File: src/rtl/vertex_pkg.sv
// Shared types for the vertex accumulator: FIFO entry and FSM state.
// FV_size / Max_Node_id normally come from the project define header; defaults apply otherwise.
`ifndef FV_size
`define FV_size 16
`endif
`ifndef Max_Node_id
`define Max_Node_id 16
`endif

package vertex_pkg;

  localparam int FV_W = `FV_size;
  localparam int ID_W = $clog2(`Max_Node_id);

  typedef struct packed {
    logic [ID_W-1:0] node_id;
    logic [FV_W-1:0] data;
  } vtx_result_t;

  typedef enum logic {
    S_IDLE,
    S_ACC
  } acc_state_t;

endpackage

File: src/rtl/vertex_accumulator_if.sv
// Bus bundles around the accumulator: partial-sum input from the PE and the
// result output to writeback.
interface vertex_pe_if;
  import vertex_pkg::*;

  logic            PE_valid;
  logic [FV_W-1:0] PE_data;
  logic [ID_W-1:0] PE_node_id;
  logic            PE_last;
  logic            Acc_stall;

  modport master (output PE_valid, PE_data, PE_node_id, PE_last, input Acc_stall);
  modport slave  (input PE_valid, PE_data, PE_node_id, PE_last, output Acc_stall);
endinterface

interface vertex_out_if;
  import vertex_pkg::*;

  logic            Out_valid;
  logic [FV_W-1:0] Out_data;
  logic [ID_W-1:0] Out_node_id;
  logic            Out_ready;

  modport master (output Out_valid, Out_data, Out_node_id, input Out_ready);
  modport slave  (input Out_valid, Out_data, Out_node_id, output Out_ready);
endinterface

File: src/rtl/vertex_out_fifo.sv
// Result FIFO with a registered head entry; push into an empty FIFO shows up
// at the head one cycle later (no bypass).
module vertex_out_fifo
  import vertex_pkg::*;
#(
  parameter int DEPTH = 4
) (
  input  logic                       clk,
  input  logic                       reset,
  input  logic                       push,
  input  vtx_result_t                push_entry,
  input  logic                       pop,
  output vtx_result_t                head,
  output logic                       full,
  output logic                       empty,
  output logic [$clog2(DEPTH+1)-1:0] count
);

  localparam int PW = $clog2(DEPTH);
  localparam int CW = $clog2(DEPTH+1);

  vtx_result_t   mem [DEPTH];
  vtx_result_t   head_q;
  logic [PW-1:0] rd_ptr_q;
  logic [PW-1:0] wr_ptr_q;
  logic [CW-1:0] count_q;

  logic          do_push;
  logic          do_pop;
  logic [CW-1:0] remain;
  logic [PW-1:0] next_rd;

  assign do_push = push && (count_q != CW'(DEPTH));
  assign do_pop  = pop && (count_q != '0);
  assign remain  = count_q - CW'(do_pop);
  assign next_rd = rd_ptr_q + PW'(do_pop);

  // NOTE: the storage array carries no reset; count_q alone says which slots are live.
  always_ff @(posedge clk) begin
    if (do_push) mem[wr_ptr_q] <= push_entry;
  end

  // NOTE: sequential state uses non-blocking assignments so every register
  // samples pre-edge values regardless of statement order.
  always_ff @(posedge clk) begin
    if (reset) begin
      rd_ptr_q <= '0;
      wr_ptr_q <= '0;
      count_q  <= '0;
      head_q   <= '0;
    end else begin
      if (do_push) wr_ptr_q <= wr_ptr_q + 1'b1;
      rd_ptr_q <= next_rd;
      count_q  <= remain + CW'(do_push);
      // Head follows the oldest surviving entry; an empty FIFO takes the new push.
      if (remain != '0)  head_q <= mem[next_rd];
      else if (do_push)  head_q <= push_entry;
    end
  end

  assign head  = head_q;
  assign full  = (count_q == CW'(DEPTH));
  assign empty = (count_q == '0);
  assign count = count_q;

endmodule

File: src/rtl/vertex_accumulator.sv
// Sums per-chunk dot-product partials per node and queues finished results.
// Build option: define ACC_SAT_EN for a saturating adder (default wraps).
module vertex_accumulator
  import vertex_pkg::*;
#(
  parameter int DEPTH = 4
) (
  input  logic         clk,
  input  logic         reset,
  vertex_pe_if.slave   pe,
  vertex_out_if.master out,
  output logic         Id_err
);

  localparam int CW = $clog2(DEPTH+1);

  acc_state_t      state_q, state_d;
  logic [FV_W-1:0] acc_sum_q, acc_sum_d;
  logic [ID_W-1:0] acc_id_q, acc_id_d;
  logic            id_err_q, id_err_d;

  logic            accept;
  logic            continuing;
  logic [FV_W-1:0] beat_sum;
  logic            push;
  vtx_result_t     push_entry;

  vtx_result_t     fifo_head;
  logic            fifo_full;
  logic            fifo_empty;
  logic [CW-1:0]   fifo_count;

  function automatic logic [FV_W-1:0] acc_add(input logic [FV_W-1:0] a,
                                             input logic [FV_W-1:0] b);
`ifdef ACC_SAT_EN
    logic [FV_W:0] s;
    s = {1'b0, a} + {1'b0, b};
    return s[FV_W] ? '1 : s[FV_W-1:0];
`else
    return a + b;
`endif
  endfunction

  assign accept     = pe.PE_valid && !fifo_full;
  // A beat for a different node restarts accumulation as if it were a first beat.
  assign continuing = (state_q == S_ACC) && (pe.PE_node_id == acc_id_q);
  assign beat_sum   = continuing ? acc_add(acc_sum_q, pe.PE_data) : pe.PE_data;

  always_ff @(posedge clk) begin
    if (reset) begin
      state_q   <= S_IDLE;
      acc_sum_q <= '0;
      acc_id_q  <= '0;
      id_err_q  <= 1'b0;
    end else begin
      state_q   <= state_d;
      acc_sum_q <= acc_sum_d;
      acc_id_q  <= acc_id_d;
      id_err_q  <= id_err_d;
    end
  end

  always_comb begin
    // NOTE: every output of this block gets a default first so no path infers a latch.
    state_d    = state_q;
    acc_sum_d  = acc_sum_q;
    acc_id_d   = acc_id_q;
    id_err_d   = id_err_q;
    push       = 1'b0;
    push_entry = '0;
    if (accept) begin
      if ((state_q == S_ACC) && !continuing) id_err_d = 1'b1;
      if (pe.PE_last) begin
        push               = 1'b1;
        push_entry.node_id = pe.PE_node_id;
        push_entry.data    = beat_sum;
        state_d            = S_IDLE;
      end else begin
        acc_sum_d = beat_sum;
        acc_id_d  = pe.PE_node_id;
        state_d   = S_ACC;
      end
    end
  end

  vertex_out_fifo #(.DEPTH(DEPTH)) u_fifo (
    .clk        (clk),
    .reset      (reset),
    .push       (push),
    .push_entry (push_entry),
    .pop        (out.Out_ready),
    .head       (fifo_head),
    .full       (fifo_full),
    .empty      (fifo_empty),
    .count      (fifo_count)
  );

  // Stall depends only on registered occupancy, never on Out_ready.
  assign pe.Acc_stall    = (fifo_count == CW'(DEPTH));
  assign out.Out_valid   = !fifo_empty;
  assign out.Out_data    = fifo_head.data;
  assign out.Out_node_id = fifo_head.node_id;
  assign Id_err          = id_err_q;

endmodule

File: src/flat_wrapper.sv
// flat-port wrapper written by rule: the top's interface ports become plain ports
module vertex_accumulator_flat import vertex_pkg::*;
#(
  parameter int DEPTH = 4
)
  (clk, reset, Id_err, pe_PE_valid, pe_PE_data, pe_PE_node_id, pe_PE_last, pe_Acc_stall, out_Out_valid, out_Out_data, out_Out_node_id, out_Out_ready);
  vertex_pe_if pe_i ();
  vertex_out_if out_i ();
  input  logic clk;
  input  logic reset;
  output logic Id_err;
  input wire logic [$bits(pe_i.PE_valid)-1:0] pe_PE_valid;
  input wire logic [$bits(pe_i.PE_data)-1:0] pe_PE_data;
  input wire logic [$bits(pe_i.PE_node_id)-1:0] pe_PE_node_id;
  input wire logic [$bits(pe_i.PE_last)-1:0] pe_PE_last;
  output wire logic [$bits(pe_i.Acc_stall)-1:0] pe_Acc_stall;
  output wire logic [$bits(out_i.Out_valid)-1:0] out_Out_valid;
  output wire logic [$bits(out_i.Out_data)-1:0] out_Out_data;
  output wire logic [$bits(out_i.Out_node_id)-1:0] out_Out_node_id;
  input wire logic [$bits(out_i.Out_ready)-1:0] out_Out_ready;
  assign pe_i.PE_valid = pe_PE_valid;
  assign pe_i.PE_data = pe_PE_data;
  assign pe_i.PE_node_id = pe_PE_node_id;
  assign pe_i.PE_last = pe_PE_last;
  assign pe_Acc_stall = pe_i.Acc_stall;
  assign out_Out_valid = out_i.Out_valid;
  assign out_Out_data = out_i.Out_data;
  assign out_Out_node_id = out_i.Out_node_id;
  assign out_i.Out_ready = out_Out_ready;
  vertex_accumulator #(.DEPTH(DEPTH)) u_core (.clk(clk), .reset(reset), .pe(pe_i), .out(out_i), .Id_err(Id_err));
endmodule
File: config.mk
export PLATFORM = asap7
export DESIGN_NAME = vertex_accumulator_flat
export DESIGN_NICKNAME = d
export VERILOG_FILES = /design/src/rtl/vertex_pkg.sv /design/src/rtl/vertex_accumulator_if.sv /design/src/rtl/vertex_out_fifo.sv /design/src/rtl/vertex_accumulator.sv /design/src/flat_wrapper.sv
export SDC_FILE = /design/constraint.sdc
export NUM_CORES = 1
export LEC_CHECK = 0
export BUFFER_PORTS_ARGS = -buffer_cell BUFx2_ASAP7_75t_R
export CAP_MARGIN = 40
export CORE_MARGIN = 2
export CORE_UTILIZATION = 40
export CORNER = TC
export CTS_CLUSTER_DIAMETER = 25
export CTS_CLUSTER_SIZE = 16
export DETAILED_ROUTE_END_ITERATION = 7
export MAX_ROUTING_LAYER = M5
export PLACE_DENSITY = 0.69
export SKIP_CTS_REPAIR_TIMING = 1
export SLEW_MARGIN = 20
export SYNTH_ARGS = -nofsm -noshare
export SYNTH_HDL_FRONTEND = slang
export SYNTH_SLANG_ARGS = --single-unit
export TNS_END_PERCENT = 5
File: constraint.sdc
# times in ps, capacitances in fF
create_clock -name clk -period 390 [get_ports clk]
set_input_delay 58.5 -clock clk [delete_from_list [all_inputs] [get_ports clk]]
set_output_delay 58.5 -clock clk [all_outputs]
set_load 2 [all_outputs]
File: asap7_excerpts/config.mk
# From asap7/config.mk (excerpt)
# A value set with ?= is a default, which the design's own settings replace.
export DONT_USE_CELLS          = *x1p*_ASAP7* *xp*_ASAP7*
export DONT_USE_CELLS          += SDF* ICG*
export MIN_ROUTING_LAYER       ?= M2
export MIN_CLK_ROUTING_LAYER   ?= M4
export MAX_ROUTING_LAYER       ?= M7
File: asap7_excerpts/tech.lef
# From asap7/lef/asap7_tech_1x_201209.lef (excerpt)
LAYER M2
  TYPE ROUTING ;
  DIRECTION HORIZONTAL ;
  WIDTH 0.018 ;
  PITCH 0.045 0.036 ;
END M2
LAYER M3
  TYPE ROUTING ;
  DIRECTION VERTICAL ;
  PITCH 0.036 ;
  WIDTH 0.018 ;
END M3
LAYER M4
  TYPE ROUTING ;
  DIRECTION HORIZONTAL ;
  PITCH 0.048 ;
  WIDTH 0.024 ;
END M4
LAYER M5
  TYPE ROUTING ;
  DIRECTION VERTICAL ;
  PITCH 0.048 ;
  WIDTH 0.024 ;
END M5
LAYER M6
  TYPE ROUTING ;
  DIRECTION HORIZONTAL ;
  PITCH 0.064 ;
  WIDTH 0.032 ;
END M6
LAYER M7
  TYPE ROUTING ;
  DIRECTION VERTICAL ;
  PITCH 0.064 ;
  WIDTH 0.032 ;
  TYPE ROUTING ;
  DIRECTION VERTICAL ;
END M7
# From asap7/lef/asap7sc7p5t_28_R_1x_220121a.lef (excerpt)
SITE asap7sc7p5t
  CLASS CORE ;
  SIZE 0.054 BY 0.270 ;
END asap7sc7p5t
File: asap7_excerpts/setRC.tcl
# From asap7/setRC.tcl (excerpt)
# Resistance in kohm and capacitance in fF, per um of wire. Final timing uses extracted values instead.
set_layer_rc -layer M2 -resistance 4.62311E-02 -capacitance 1.84542E-01
set_layer_rc -layer M3 -resistance 3.63251E-02 -capacitance 1.53955E-01
set_layer_rc -layer M4 -resistance 2.03083E-02 -capacitance 1.89434E-01
set_layer_rc -layer M5 -resistance 1.93005E-02 -capacitance 1.71593E-01
set_layer_rc -layer M6 -resistance 1.18619E-02 -capacitance 1.76146E-01
set_layer_rc -layer M7 -resistance 1.25311E-02 -capacitance 1.47030E-01
set_wire_rc -signal -resistance 3.23151E-02 -capacitance 1.73323E-01
set_wire_rc -clock -resistance 5.13971E-02 -capacitance 1.44549E-01
File: asap7_excerpts/cells.lib
/* Excerpt of the cell library that the flow read, with its values unchanged. It holds, for a
   selection of cell families, the type with the most total area after synthesis of the first run.
   Some cells of the worst setup path after synthesis of the first run are included. Some of that
   path's arcs have their delay table, with only the index points near the path's slews and loads.
   Where several tables fit an arc's edges, the slowest sets its delay; tables that set no delay on
   this path are left out. All files have the units and conditions of the first. Other cells,
   attributes and tables are omitted. */
/* asap7/lib/NLDM/asap7sc7p5t_AO_RVT_TT_nldm_211120.lib.gz */
library (asap7sc7p5t_AO_RVT_TT_nldm_211120) {
  delay_model : table_lookup;
  capacitive_load_unit (1,ff);
  leakage_power_unit : "1pW";
  time_unit : "1ps";
  voltage_unit : "1V";
  nom_temperature : 25;
  nom_voltage : 0.7;
  operating_conditions (PVT_0P7V_25C) {
    process : 1;
    temperature : 25;
    voltage : 0.7;
  }
  lu_table_template (delay_template_7x7_x1) {
    variable_1 : input_net_transition;
    variable_2 : total_output_net_capacitance;
  }
  cell (AO211x2_ASAP7_75t_R) {
    area : 0.23328;
    pin (Y) {
      direction : output;
      function : "(A1 * A2) + (B) + (C)";
      max_capacitance : 92.16;
      timing () {
        related_pin : "A2";
        timing_sense : positive_unate;
        timing_type : combinational;
        cell_fall (delay_template_7x7_x1) {
          index_1 ("5, 10, 20");
          index_2 ("1.44, 2.88");
          values ( \
            "23.9478, 27.4083", \
            "25.2413, 28.7079", \
            "27.4297, 30.8908" \
          );
        }
      }
    }
    pin (A1) {
      direction : input;
      capacitance : 0.904652;
      rise_capacitance : 0.889725;
      fall_capacitance : 0.904652;
    }
    pin (A2) {
      direction : input;
      capacitance : 0.85239;
      rise_capacitance : 0.844793;
      fall_capacitance : 0.85239;
    }
    pin (B) {
      direction : input;
      capacitance : 0.820134;
      rise_capacitance : 0.806436;
      fall_capacitance : 0.820134;
    }
    pin (C) {
      direction : input;
      capacitance : 0.859869;
      rise_capacitance : 0.859869;
      fall_capacitance : 0.858046;
    }
  }
  cell (AO21x1_ASAP7_75t_R) {
    area : 0.08748;
    leakage_power () {
      value : 121.333;
    }
    pin (Y) {
      direction : output;
      function : "(A1 * A2) + (B)";
      max_capacitance : 46.08;
    }
    pin (A1) {
      direction : input;
      capacitance : 0.556025;
      rise_capacitance : 0.556025;
      fall_capacitance : 0.547479;
    }
    pin (A2) {
      direction : input;
      capacitance : 0.57002;
      rise_capacitance : 0.57002;
      fall_capacitance : 0.56961;
    }
    pin (B) {
      direction : input;
      capacitance : 0.570737;
      rise_capacitance : 0.56451;
      fall_capacitance : 0.570737;
    }
  }
}
/* asap7/lib/NLDM/asap7sc7p5t_OA_RVT_TT_nldm_211120.lib.gz */
library (asap7sc7p5t_OA_RVT_TT_nldm_211120) {
  lu_table_template (delay_template_7x7_x1) {
    variable_1 : input_net_transition;
    variable_2 : total_output_net_capacitance;
  }
  cell (OA211x2_ASAP7_75t_R) {
    area : 0.11664;
    pin (Y) {
      direction : output;
      function : "(A1 * B * C) + (A2 * B * C)";
      max_capacitance : 92.16;
      timing () {
        related_pin : "A1";
        timing_sense : positive_unate;
        timing_type : combinational;
        cell_rise (delay_template_7x7_x1) {
          index_1 ("5, 10, 20");
          index_2 ("1.44, 2.88");
          values ( \
            "26.0492, 30.1948", \
            "27.4444, 31.5952", \
            "30.5091, 34.6449" \
          );
        }
      }
    }
    pin (A1) {
      direction : input;
      capacitance : 0.488092;
      rise_capacitance : 0.483123;
      fall_capacitance : 0.488092;
    }
    pin (A2) {
      direction : input;
      capacitance : 0.516908;
      rise_capacitance : 0.516651;
      fall_capacitance : 0.516908;
    }
    pin (B) {
      direction : input;
      capacitance : 0.393812;
      rise_capacitance : 0.393812;
      fall_capacitance : 0.387549;
    }
    pin (C) {
      direction : input;
      capacitance : 0.404454;
      rise_capacitance : 0.404454;
      fall_capacitance : 0.395856;
    }
  }
  cell (OA21x2_ASAP7_75t_R) {
    area : 0.10206;
    leakage_power () {
      value : 177.822;
    }
    pin (Y) {
      direction : output;
      function : "(A1 * B) + (A2 * B)";
      max_capacitance : 92.16;
    }
    pin (A1) {
      direction : input;
      capacitance : 0.554684;
      rise_capacitance : 0.547145;
      fall_capacitance : 0.554684;
    }
    pin (A2) {
      direction : input;
      capacitance : 0.584891;
      rise_capacitance : 0.583924;
      fall_capacitance : 0.584891;
    }
    pin (B) {
      direction : input;
      capacitance : 0.572654;
      rise_capacitance : 0.572654;
      fall_capacitance : 0.565111;
    }
  }
}
/* asap7/lib/NLDM/asap7sc7p5t_SEQ_RVT_TT_nldm_220123.lib */
library (asap7sc7p5t_SEQ_RVT_TT_nldm_220123) {
  cell (DFFHQNx1_ASAP7_75t_R) {
    area : 0.2916;
    leakage_power () {
      value : 229.737;
    }
    pin (QN) {
      direction : output;
      function : "IQN";
      max_capacitance : 46.08;
    }
    pin (CLK) {
      direction : input;
      capacitance : 0.474736;
      rise_capacitance : 0.474467;
      fall_capacitance : 0.474736;
    }
    pin (D) {
      direction : input;
      capacitance : 0.558822;
      rise_capacitance : 0.558822;
      fall_capacitance : 0.555706;
    }
    ff (IQN,IQNN) {
      clocked_on : "CLK";
      next_state : "!D";
    }
  }
}
/* asap7/lib/NLDM/asap7sc7p5t_SIMPLE_RVT_TT_nldm_211120.lib.gz */
library (asap7sc7p5t_SIMPLE_RVT_TT_nldm_211120) {
  lu_table_template (delay_template_7x7_x1) {
    variable_1 : input_net_transition;
    variable_2 : total_output_net_capacitance;
  }
  cell (AND3x1_ASAP7_75t_R) {
    area : 0.08748;
    pin (Y) {
      direction : output;
      function : "(A * B * C)";
      max_capacitance : 46.08;
      timing () {
        related_pin : "B";
        timing_sense : positive_unate;
        timing_type : combinational;
        cell_fall (delay_template_7x7_x1) {
          index_1 ("10, 20, 40");
          index_2 ("2.88, 5.76");
          values ( \
            "23.9222, 33.3599", \
            "27.3335, 36.799", \
            "32.6509, 42.161" \
          );
        }
      }
    }
    pin (A) {
      direction : input;
      capacitance : 0.589755;
      rise_capacitance : 0.589102;
      fall_capacitance : 0.589755;
    }
    pin (B) {
      direction : input;
      capacitance : 0.553015;
      rise_capacitance : 0.553015;
      fall_capacitance : 0.541101;
    }
    pin (C) {
      direction : input;
      capacitance : 0.55229;
      rise_capacitance : 0.55229;
      fall_capacitance : 0.539277;
    }
  }
  cell (FAx1_ASAP7_75t_R) {
    area : 0.20412;
    pin (CON) {
      direction : output;
      function : "(!A * !B) + (!A * !CI) + (!B * !CI)";
      max_capacitance : 46.08;
      timing () {
        related_pin : "CI";
        timing_sense : negative_unate;
        timing_type : combinational;
        when : "(!A * B)";
        cell_rise (delay_template_7x7_x1) {
          index_1 ("5, 10, 20, 40");
          index_2 ("1.44, 2.88, 5.76");
          values ( \
            "24.3588, 35.7799, 58.4032", \
            "25.8776, 37.3081, 60.1437", \
            "28.9828, 40.3977, 63.193", \
            "35.5839, 47.0042, 69.6555" \
          );
        }
      }
    }
    pin (SN) {
      direction : output;
      function : "(A * B * !CI) + (A * !B * CI) + (!A * B * CI) + (!A * !B * !CI)";
      max_capacitance : 46.08;
    }
    pin (A) {
      direction : input;
      capacitance : 1.82696;
      rise_capacitance : 1.82329;
      fall_capacitance : 1.82696;
    }
    pin (B) {
      direction : input;
      capacitance : 1.99671;
      rise_capacitance : 1.99586;
      fall_capacitance : 1.99671;
    }
    pin (CI) {
      direction : input;
      capacitance : 1.49446;
      rise_capacitance : 1.4923;
      fall_capacitance : 1.49446;
    }
  }
  cell (NAND2x1_ASAP7_75t_R) {
    area : 0.08748;
    leakage_power () {
      value : 91.2355;
    }
    pin (Y) {
      direction : output;
      function : "(!A) + (!B)";
      max_capacitance : 46.08;
    }
    pin (A) {
      direction : input;
      capacitance : 0.990183;
      rise_capacitance : 0.990183;
      fall_capacitance : 0.953971;
    }
    pin (B) {
      direction : input;
      capacitance : 0.990331;
      rise_capacitance : 0.988843;
      fall_capacitance : 0.990331;
    }
  }
  cell (OR3x1_ASAP7_75t_R) {
    area : 0.08748;
    pin (Y) {
      direction : output;
      function : "(A) + (B) + (C)";
      max_capacitance : 46.08;
      timing () {
        related_pin : "C";
        timing_sense : positive_unate;
        timing_type : combinational;
        cell_fall (delay_template_7x7_x1) {
          index_1 ("20, 40");
          index_2 ("0.72, 1.44");
          values ( \
            "31.1625, 34.7543", \
            "34.8504, 38.4776" \
          );
        }
      }
    }
    pin (A) {
      direction : input;
      capacitance : 0.591509;
      rise_capacitance : 0.591509;
      fall_capacitance : 0.589412;
    }
    pin (B) {
      direction : input;
      capacitance : 0.553062;
      rise_capacitance : 0.541743;
      fall_capacitance : 0.553062;
    }
    pin (C) {
      direction : input;
      capacitance : 0.553348;
      rise_capacitance : 0.540973;
      fall_capacitance : 0.553348;
    }
  }
  cell (XNOR2x2_ASAP7_75t_R) {
    area : 0.16038;
    pin (Y) {
      direction : output;
      function : "(A * B) + (!A * !B)";
      max_capacitance : 92.16;
      timing () {
        related_pin : "B";
        timing_sense : negative_unate;
        timing_type : combinational;
        when : "!A";
        cell_rise (delay_template_7x7_x1) {
          index_1 ("10, 20, 40, 80");
          index_2 ("1.44, 2.88");
          values ( \
            "29.7374, 33.0178", \
            "32.7222, 36.0274", \
            "37.669, 40.9712", \
            "44.5061, 47.8157" \
          );
        }
      }
    }
    pin (A) {
      direction : input;
      capacitance : 0.972655;
      rise_capacitance : 0.968393;
      fall_capacitance : 0.972655;
    }
    pin (B) {
      direction : input;
      capacitance : 0.940348;
      rise_capacitance : 0.940348;
      fall_capacitance : 0.83577;
    }
  }
}
Word level (Yosys, flattened, before mapping)
Memories as Yosys holds them, arrays and structs flattened.
Cells that the tools add are included.

word-level totals
  output and inout port bits = 23
  memories = 1
  memory bits (writable) = 80
  bits in registers = 49
  bits of input ports = 25

memories
  name               words  width  rd ports  clocked after memory_dff  write ports  line                   text
  u_core.u_fifo.mem  4      20     1         0                         1            vertex_out_fifo.sv:22  vtx_result_t mem [DEPTH];

cells by class
  bitwise gates (word level) = 1
  add/subtract/negate cells = 5
  mux-type cells = 10
  equality and inequality tests = 3
  reductions and logical operators = 14

operator list
  kind                                                            number
  20-bit 2-to-1 mux                                               4
  16-bit adder                                                    1
  16-bit 2-to-1 mux                                               1
  3-bit nonzero test                                              2
  1-bit logical AND                                               5
  1-bit 2-to-1 mux                                                5
  4-bit equality test                                             1
  2-bit AND reduction                                             2
  3-bit by 1-bit adder with 3-bit output                          1
  3-bit equality test (second input constant)                     1
  1-bit zero test                                                 3
  3-bit zero test                                                 1
  3-bit inequality test (second input constant)                   1
  3-bit by 1-bit subtractor with 3-bit output                     1
  2-bit by 1-bit adder with 2-bit output                          1
  2-bit by 1-bit adder with 2-bit output (second input constant)  1
  2-bit nonzero test                                              1
  1-bit NOT                                                       1

Depth between registers and ports, before layout
Gate-level depths: netlist of the first run.

  word-level depth = 7
  mapped depth = 11
  gate-level depth less buffers = 11

By module
From an unflattened synthesis of the first run, not the netlist that was laid out.

second synthesis, totals
  cell total of the unflattened synthesis = 881
  area, all modules = 110.210 sq um

by module, submodules not included
  module              area each (sq um)  cells each  seq. area each (sq um)  times used
  vertex_out_fifo     71.792             542         31.201                  1
  vertex_accumulator  38.418             339         6.415                   1

Worst setup path after synthesis of the first run
Ideal clock, no wire load.

  path type = flip-flop to flip-flop
  from = register u_core.acc_sum_q[0]
  to = register u_core.acc_sum_q[8]
  setup slack = 30.0 ps
  cell stages (with the launch flop) = 12
  arrival time = 339.9 ps
  library setup time = 20.1 ps
  clock period less this slack = 360.0 ps
  path buffers = 0
  cells stage by stage = DFFHQNx1 INVx1 AND2x2 FAx1 INVx1 MAJx2 AO211x2 AND3x1 OR3x1 AO21x1 XNOR2x2 OA211x2

between the ends
  word-level cells in the longest chain between the ends = 2

RTL lines
  what                    line                      text
  start, declared         vertex_accumulator.sv:18  logic [FV_W-1:0] acc_sum_q, acc_sum_d;
  start signal, assigned  vertex_accumulator.sv:57  acc_sum_q <= acc_sum_d;
  16-bit adder            vertex_accumulator.sv:40  return a + b;
  16-bit 2-to-1 mux       vertex_accumulator.sv:47  assign beat_sum = continuing ? acc_add(acc_sum_q, pe.PE_data) : pe.PE_data;

No other way between the ends.
A chain may end at the register's enable or synchronous reset.

Final worst setup path of the first run
  from = register u_core.acc_sum_q[0]
  to = register u_core.u_fifo.head_q, in the netlist u_core.u_fifo.head[10]

between the ends
  word-level cells in the longest chain between the ends = 6

RTL lines
  what                  line                      text
  16-bit adder          vertex_accumulator.sv:40
  16-bit 2-to-1 mux     vertex_accumulator.sv:47
  20-bit 2-to-1 mux     vertex_accumulator.sv:73  if (pe.PE_last) begin
  20-bit 2-to-1 mux     vertex_accumulator.sv:71  if (accept) begin
  20-bit 2-to-1 mux     vertex_out_fifo.sv:57     else if (do_push) head_q <= push_entry;
  20-bit 2-to-1 mux     vertex_out_fifo.sv:56     if (remain != '0) head_q <= mem[next_rd];
  end signal, assigned  vertex_out_fifo.sv:56
  end signal, assigned  vertex_out_fifo.sv:57
  end, declared         vertex_out_fifo.sv:23     vtx_result_t head_q;

No other way between the ends. The select of a mux whose other input is x is not followed.

The excerpt's cells in the synthesized netlist of the first run
instances and area
  cell                           number  total area (sq um)
  DFFHQNx1                       129     37.616
  OA21x2                         91      9.287
  NAND2x1                        99      8.661
  OA211x2                        53      6.182
  AO21x1                         63      5.511
  AND3x1                         48      4.199
  XNOR2x2                        17      2.726
  OR3x1                          29      2.537
  AO211x2                        2       0.467
  FAx1                           1       0.204
  types not in the excerpt (37)  372     35.050
  total                          904     112.441

Worst setup path after synthesis of the first run, arc by arc
Ideal clock, no wire load.

launch
  path type = flip-flop to flip-flop
  launch clock arrival = 0.0 ps

arcs
  cell      pins       edges         slew at the input (ps)  load capacitance (fF)  arc delay (ps)  arrival at the output (ps)
  DFFHQNx1  CLK to QN  rise to rise  0.0                     1.14                   48.0            48.0
  INVx1     A to Y     rise to fall  21.9                    1.43                   13.7            61.7
  AND2x2    A to Y     fall to fall  14.9                    1.49                   23.6            85.3
  FAx1      CI to CON  fall to rise  10.2                    1.59                   27.2            112.5
  INVx1     A to Y     rise to fall  48.2                    0.96                   15.7            128.2
  MAJx2     C to Y     fall to fall  17.4                    2.72                   34.0            162.2
  AO211x2   A2 to Y    fall to fall  16.6                    2.07                   28.2            190.4
  AND3x1    B to Y     fall to fall  12.9                    3.67                   27.5            218.0
  OR3x1     C to Y     fall to fall  27.3                    0.57                   31.8            249.7
  AO21x1    A2 to Y    fall to fall  11.1                    2.37                   27.0            276.7
  XNOR2x2   B to Y     fall to rise  20.7                    2.71                   35.8            312.5
  OA211x2   A1 to Y    rise to rise  18.0                    0.56                   27.4            339.9

end of the path
  arrival time = 339.9 ps
  data required time = 369.9 ps
  setup slack = 30.0 ps

==> metrics.yaml, run 1 <==
outcome: "complete, no violations"
wl_mm: 2.48
wl_m4_um: 205
synthTopCellsByCount: "DFFHQNx1 (129), NAND2x1 (99), OA21x2 (91)"
detail_route.first_pass.iterations: 4
io_buffers: 47
setup_tns_ps: 0
max_freq_ghz: 2.61
r2r_setup_slack_ps: 7
post-synth-top-count-cell: "DFFHQNx1"
min_to: "u_core.u_fifo.mem[0][17]"
clockBufferDepth: 2
critPathKind: "flop to flop"
syn_to_final_growth_pct: 12.3
yosysWarnings: 1
min_from: "pe_PE_node_id[1]"
cts_buffers: 17
yosysTopAreaCellShare: 0.335
grt.total_usage: 0.0888
grt.overflow.total: 0
final-max-slew-violation-count: 0
syn-mean-instance-area_um2: 0.124
hold_path.class: "primary input to flop"
root_buffer: "BUFx4"
syn_inst: 904
coreArea_um2: 275
die_height_um: 20.8
start_kind: "flop"
ir_drop_mv: 4.65
synth_area_leaders: "DFFHQNx1 (33%), OA21x2 (8.3%), NAND2x1 (7.7%), OA211x2 (5.5%), AO21x1 (4.9%)"
layout.nets: 981
ys.flop_type: "DFFHQNx1"
setup_viol: 0
grt_pass1_wl_mm: 3.79
wl_m2_mm: 1.07
ys_types: 47
place.detailed.hpwl_mm: 1.78
cts.sinks: 129
r2r_cells: 11
worstMarginPinSlew_ps: 178
wl_per_cell_um: 2.27
r2r_end: "u_core.u_fifo.head[10]"
final.min_clock_period_ps: 383
wl_m3_mm: 1.14
post-route-util: 0.459
route.detailed.drc: 0
io_pins: 48
clk_latency_ps: 85
layout-drive-gt1-share: 0.431
maxCapViolations: 0
p_per_area_mw_per_mm2: 11300
grt_pass1_vias: 7195
cts_tree: "done"
finalHoldViolations: 0
async_flop_share: 0
syn_area_um2: 112
vias_per_cell: 7.50
gp_congestion: 0.628
p_leak_nw: 118
initial_core_util: 0.409
cp_max_fo: 6
yosysSeqAreaShare: 0.335
syn_nets: 930
clkTransAtPathRegs_ps: 16
cts.htree.levels: 4
period_share: 0.982
die_w_um: 20.8
required_ps: 467
rsz0062_at_grt: "true"
design.die.area_um2: 431
vias: 8170
n_antenna_cell: 0
drt-initial-drc-count: 203
synth-seq-cells: 129
synth_top_cell_by_area: "DFFHQNx1"
cp.arrival_ps: 460
slew_headroom: 0.444
num_rows: 61
fillers: 1381
end_kind: "flop"
hold_depth: 3
crit-reg2reg-launch: "u_core.acc_sum_q[0]"
detail-route-antenna-nets: 0
fin_total_pwr_w: 0.00143
skew_ps: 6.05
grt_max_degree: 22
-- where the power goes --
part | switching [W] | internal (W)
Sequential | 0.0000429 | 0.000500
Clock | 0.000174 | 0.000387
Combinational | 0.000146 | 0.000182
-- worst max-delay path by stage --
stage | startpoint | slack (ps) | cells after the start | endpoint
after global routing | u_core.acc_sum_q[0] | -0.5 | 11 | u_core.u_fifo.head[10]
after detailed placement | pe_PE_data[0] | 0.2 | 11 | u_core.u_fifo.head[10]
final | u_core.acc_sum_q[0] | 7 | 11 | u_core.u_fifo.head[10]
after global placement | pe_PE_data[0] | 2 | 11 | u_core.u_fifo.head[10]
after CTS | u_core.acc_sum_q[0] | 2 | 11 | u_core.u_fifo.head[10]
after floorplan | u_core.acc_sum_q[0] | 30 | 11 | u_core.acc_sum_q[8]
-- sequential cells by signal (all words and copies together) (netlist names) --
signal                  flops
u_core.acc_id_q             4
u_core.state_q              1
u_core.u_fifo.mem          80
u_core.u_fifo.head         20
u_core.u_fifo.count         3
u_core.Id_err               1
u_core.acc_sum_q           16
u_core.u_fifo.rd_ptr_q      2
u_core.u_fifo.wr_ptr_q      2
-- cells by family after synthesis --
family	synth area share
AO/OA/AOI/OAI	0.286
XOR/XNOR	0.0447
adder cells (fa/ha/maj)	0.00648
buffers and inverters	0.0753
flip-flops	0.335
AND/OR/NAND/NOR	0.253
-- layer usage --
metal / part of all wire / track usage / up-vias
M1: - / - / 3224
M2: 0.43 / 0.168 / 4476
M3: 0.46 / 0.130 / 423
M4: 0.083 / 0.0178 / 47
M5: 0.023 / 0.0166 / 0
M6: 0 / - / 0
M7: 0 / - / -
-- cell usage in the layout, fill, tap and decap left out, types with 3 or more instances in the layout --
cell and instances:
OA222x2 5, XOR2x2 10, OA21x2 91, AO22x1 6, OR3x1 29, AO21x1 63, NAND2x1 99, AOI211x1 10
AND4x1 9, BUFx24 6, XNOR2x1 4, OR2x2 43, BUFx6f 6, AOI21x1 17, OA211x2 53, AOI22x1 6
AND2x2 51, INVx1 78, OAI22x1 3, AND3x1 48, AO221x1 5, MAJx2 4, OR4x1 6, NOR3x1 4
BUFx2 48, NOR2x1 14, OAI21x1 10, DFFHQNx1 129, BUFx3 41, OR5x1 4, XNOR2x2 17, BUFx10 20
-- cell type report --
cell class                 instances  area (µm²)  area share
sequential                       129        37.6       0.298
multi-input combinational        633        66.4       0.526
clock inverter                     3       0.306     0.00243
clock buffer                      29        7.00      0.0554
tap                              122        3.56      0.0282
timing repair buffer              94        7.89      0.0625
inverter                          80        3.53      0.0279
-- critical path: stages (launching register included) --
cell and delay, ps:
DFFHQNx1 54, INVx1 15, AND2x2 24, FAx1 28, INVx1 17, MAJx2 35
AO211x2 29, AND2x4 22, OA211x2 35, OR5x1 62, AND3x1 27, AO21x2 25
-- metrics by stage --
step / hold slack [ps] / std cells / worst slack (ps) / instance area, µm²
global placement: 51.3 / 1054 / 1.94 / 119
floorplan: 50.0 / 904 / 30.0 / 112
finish: 21.2 / 1090 / 6.99 / 126
detailed placement: 51.7 / 1054 / 0.193 / 119
global route: 17.5 / 1090 / -0.541 / 126
CTS: 19.0 / 1086 / 2.24 / 126
(Power assumes the default switching activity.)
==> inputs of run 2 (changes only) <==
==> constraint.sdc (replaced) <==
# times in ps, capacitances in fF
create_clock -name clk -period 446 [get_ports clk]
set_input_delay 66.9 -clock clk [delete_from_list [all_inputs] [get_ports clk]]
set_output_delay 66.9 -clock clk [all_outputs]
set_load 2 [all_outputs]
==> metrics.yaml, run 2 (synthesized netlist as in run 1, its figures left out) <==
mostFrequentLayoutCells: "DFFHQNx1 (129), NAND2x1 (99), OA21x2 (91)"  # unchanged
period_share: 0.932  # was 0.982
layout.nets: 955  # was 981
min_to: "u_core.u_fifo.mem[0][17]"  # unchanged
crit-reg2reg-launch: "u_core.u_fifo.count[0]"  # was u_core.acc_sum_q[0]
io_pins: 48  # unchanged
max_freq_ghz: 2.41  # was 2.61 GHz
p_switching_w: 0.000305  # was 0.000363 W
worstMarginPinSlew_ps: 198  # was 178 ps
cts_tree: "done"  # unchanged
finalHoldViolations: 0  # unchanged
hold_depth: 2  # was 3
setup_viol: 0  # unchanged
wl_per_cell_um: 2.32  # was 2.27 µm
p_seq_frac: 0.401  # was 0.379
initial_core_util: 0.409  # unchanged
p_per_area_mw_per_mm2: 9660  # was 11300 mW/mm²
cts.htree.levels: 4  # unchanged
final.min_clock_period_ps: 416  # was 383 ps
max_stage_delay_ps: 78  # was 62 ps
io_buffers: 47  # unchanged
r2r_setup_slack_ps: 30  # was 7 ps
p_leak_nw: 112  # was 118 nW
ir_drop_mv: 3.03  # was 4.65 mV
outcome: "complete, no violations"  # unchanged
detail-route-antenna-nets: 0  # unchanged
pwr-share-comb: 0.234  # was 0.229
switching_share: 0.257  # was 0.253
regMostFlops: "u_core.u_fifo.mem"  # unchanged
grt.total_usage: 0.0890  # was 0.0888
start_kind: "flop"  # unchanged
multi_input_area_um2: 66.4  # unchanged
min_from: "pe_PE_node_id[1]"  # unchanged
gp_congestion: 0.604  # was 0.628
num_rows: 61  # unchanged
skew_ps: 8.21  # was 6.05 ps
largest_reg_flops: 80  # unchanged
die_height_um: 20.8  # unchanged
detail_route.first_pass.iterations: 4  # unchanged
place.detailed.hpwl_mm: 1.76  # was 1.78 mm
coreArea_um2: 275  # unchanged
r2r_cells: 9  # was 11
pwr-share-clk: 0.364  # was 0.391
n_antenna_cell: 0  # unchanged
vias: 7982  # was 8170
slew_headroom: 0.381  # was 0.444
rsz0062_at_grt: "false"  # was true
final-max-slew-violation-count: 0  # unchanged
cp_max_fo: 30  # was 6
grt_pass1_wl_mm: 3.77  # was 3.79 mm
vias_per_cell: 7.50  # about the same
cts.sinks: 129  # unchanged
critPathKind: "flop to flop"  # unchanged
ff_latch_area_um2: 37.6  # unchanged
setup_tns_ps: 0  # unchanged
end_kind: "flop"  # unchanged
clkTransAtPathRegs_ps: 15  # was 16 ps
grt.overflow.total: 0  # unchanged
p_int_w: 0.000881  # was 0.00107 W
die_w_um: 20.8  # unchanged
route.detailed.drc: 0  # unchanged
layout-drive-gt1-share: 0.415  # was 0.431
required_ps: 521  # was 467 ps
grt_pass1_vias: 7083  # was 7195
grt_max_degree: 38  # was 22
wl_mm: 2.47  # was 2.48 mm
design.die.area_um2: 431  # unchanged
fin_total_pwr_w: 0.00119  # was 0.00143 W
r2r_end: "u_core.u_fifo.head[8]"  # was u_core.u_fifo.head[10]
maxCapViolations: 0  # unchanged
layout_commonest_cell: "DFFHQNx1"  # unchanged
fillers: 1401  # was 1381
cts_buffers: 17  # unchanged
slowest_stage: "DFFHQNx1"  # was OR5x1
hold_path.class: "primary input to flop"  # unchanged
clk_latency_ps: 86  # was 85 ps
syn_to_final_growth_pct: 9.28  # was 12.3%
root_buffer: "BUFx4"  # unchanged
clockBufferDepth: 2  # unchanged
crit_chain: "AND3x1 > OR3x1 > BUFx3 > NAND2x1 > BUFx3 > OA211x2 > AO21x1 > OA211x2 > OR3x1"  # was INVx1 > AND2x2 > FAx1 > INVx1 > MAJx2 > AO211x2 > AND2x4 > OA211x2 > OR5x1 > AND3x1 > AO21x2
drt-initial-drc-count: 166  # was 203
cp.arrival_ps: 491  # was 460 ps
==> run 2: power groups by stage <==
stage                     Sequential [W]  Clock [W]  Combinational, W
after floorplan                 0.000479          0          0.000249
after global placement          0.000487          0          0.000276
after detailed placement        0.000486          0          0.000277
after CTS                       0.000477   0.000434          0.000278
after global routing            0.000479   0.000445          0.000292
final                           0.000476   0.000432          0.000278
==> run 2: worst max-delay path, delay by kind of cell, from the launching register on <==
family / cells / cell delay [ps]
AO/OA/AOI/OAI: 3 / 110
buffers and inverters: 2 / 87
flip-flops: 1 / 78
AND/OR/NAND/NOR: 4 / 120
==> run 2: worst max-delay path by stage <==
stage | startpoint | end | slack, ps | cells past startpoint
after CTS | u_core.u_fifo.count[0] | u_core.u_fifo.head[8] | 39 | 9
final | u_core.u_fifo.count[0] | u_core.u_fifo.head[8] | 30 | 9
after global placement | u_core.u_fifo.count[0] | u_core.u_fifo.head[8] | 48 | 9
after detailed placement | u_core.u_fifo.count[0] | u_core.u_fifo.head[8] | 45 | 9
after global routing | u_core.u_fifo.count[0] | u_core.u_fifo.head[8] | 19 | 9
after floorplan | u_core.acc_sum_q[0] | u_core.acc_sum_q[8] | 86 | 11
==> run 2: metrics by stage <==
stage | hold WS, ps | setup slack, ps | utilization | cells | area (µm²)
after global placement | 51.9 | 47.7 | 0.424 | 1032 | 116
after CTS | 15.3 | 38.6 | 0.447 | 1064 | 123
after global routing | 10.9 | 18.9 | 0.447 | 1064 | 123
after detailed placement | 52.2 | 45.1 | 0.424 | 1032 | 116
after floorplan | 50.0 | 86.0 | - | 904 | 112
final | 15.1 | 30.3 | 0.447 | 1064 | 123
==> run 2: final cells by class <==
type                       count  share of cell area
clock inverter                 2             0.00119
sequential                   129               0.306
inverter                      80              0.0287
tap                          122              0.0290
clock buffer                  30              0.0508
multi-input combinational    633               0.540
timing repair buffer          68              0.0443
==> run 2: routing by layer <==
metal	vias to the layer above	global-route usage	wire length (µm)
M1	3169	-	-
M2	4359	0.168	1050
M3	416	0.131	1140
M4	38	0.0190	236
M5	0	0.0136	49
M6	0	-	0
M7	-	-	0
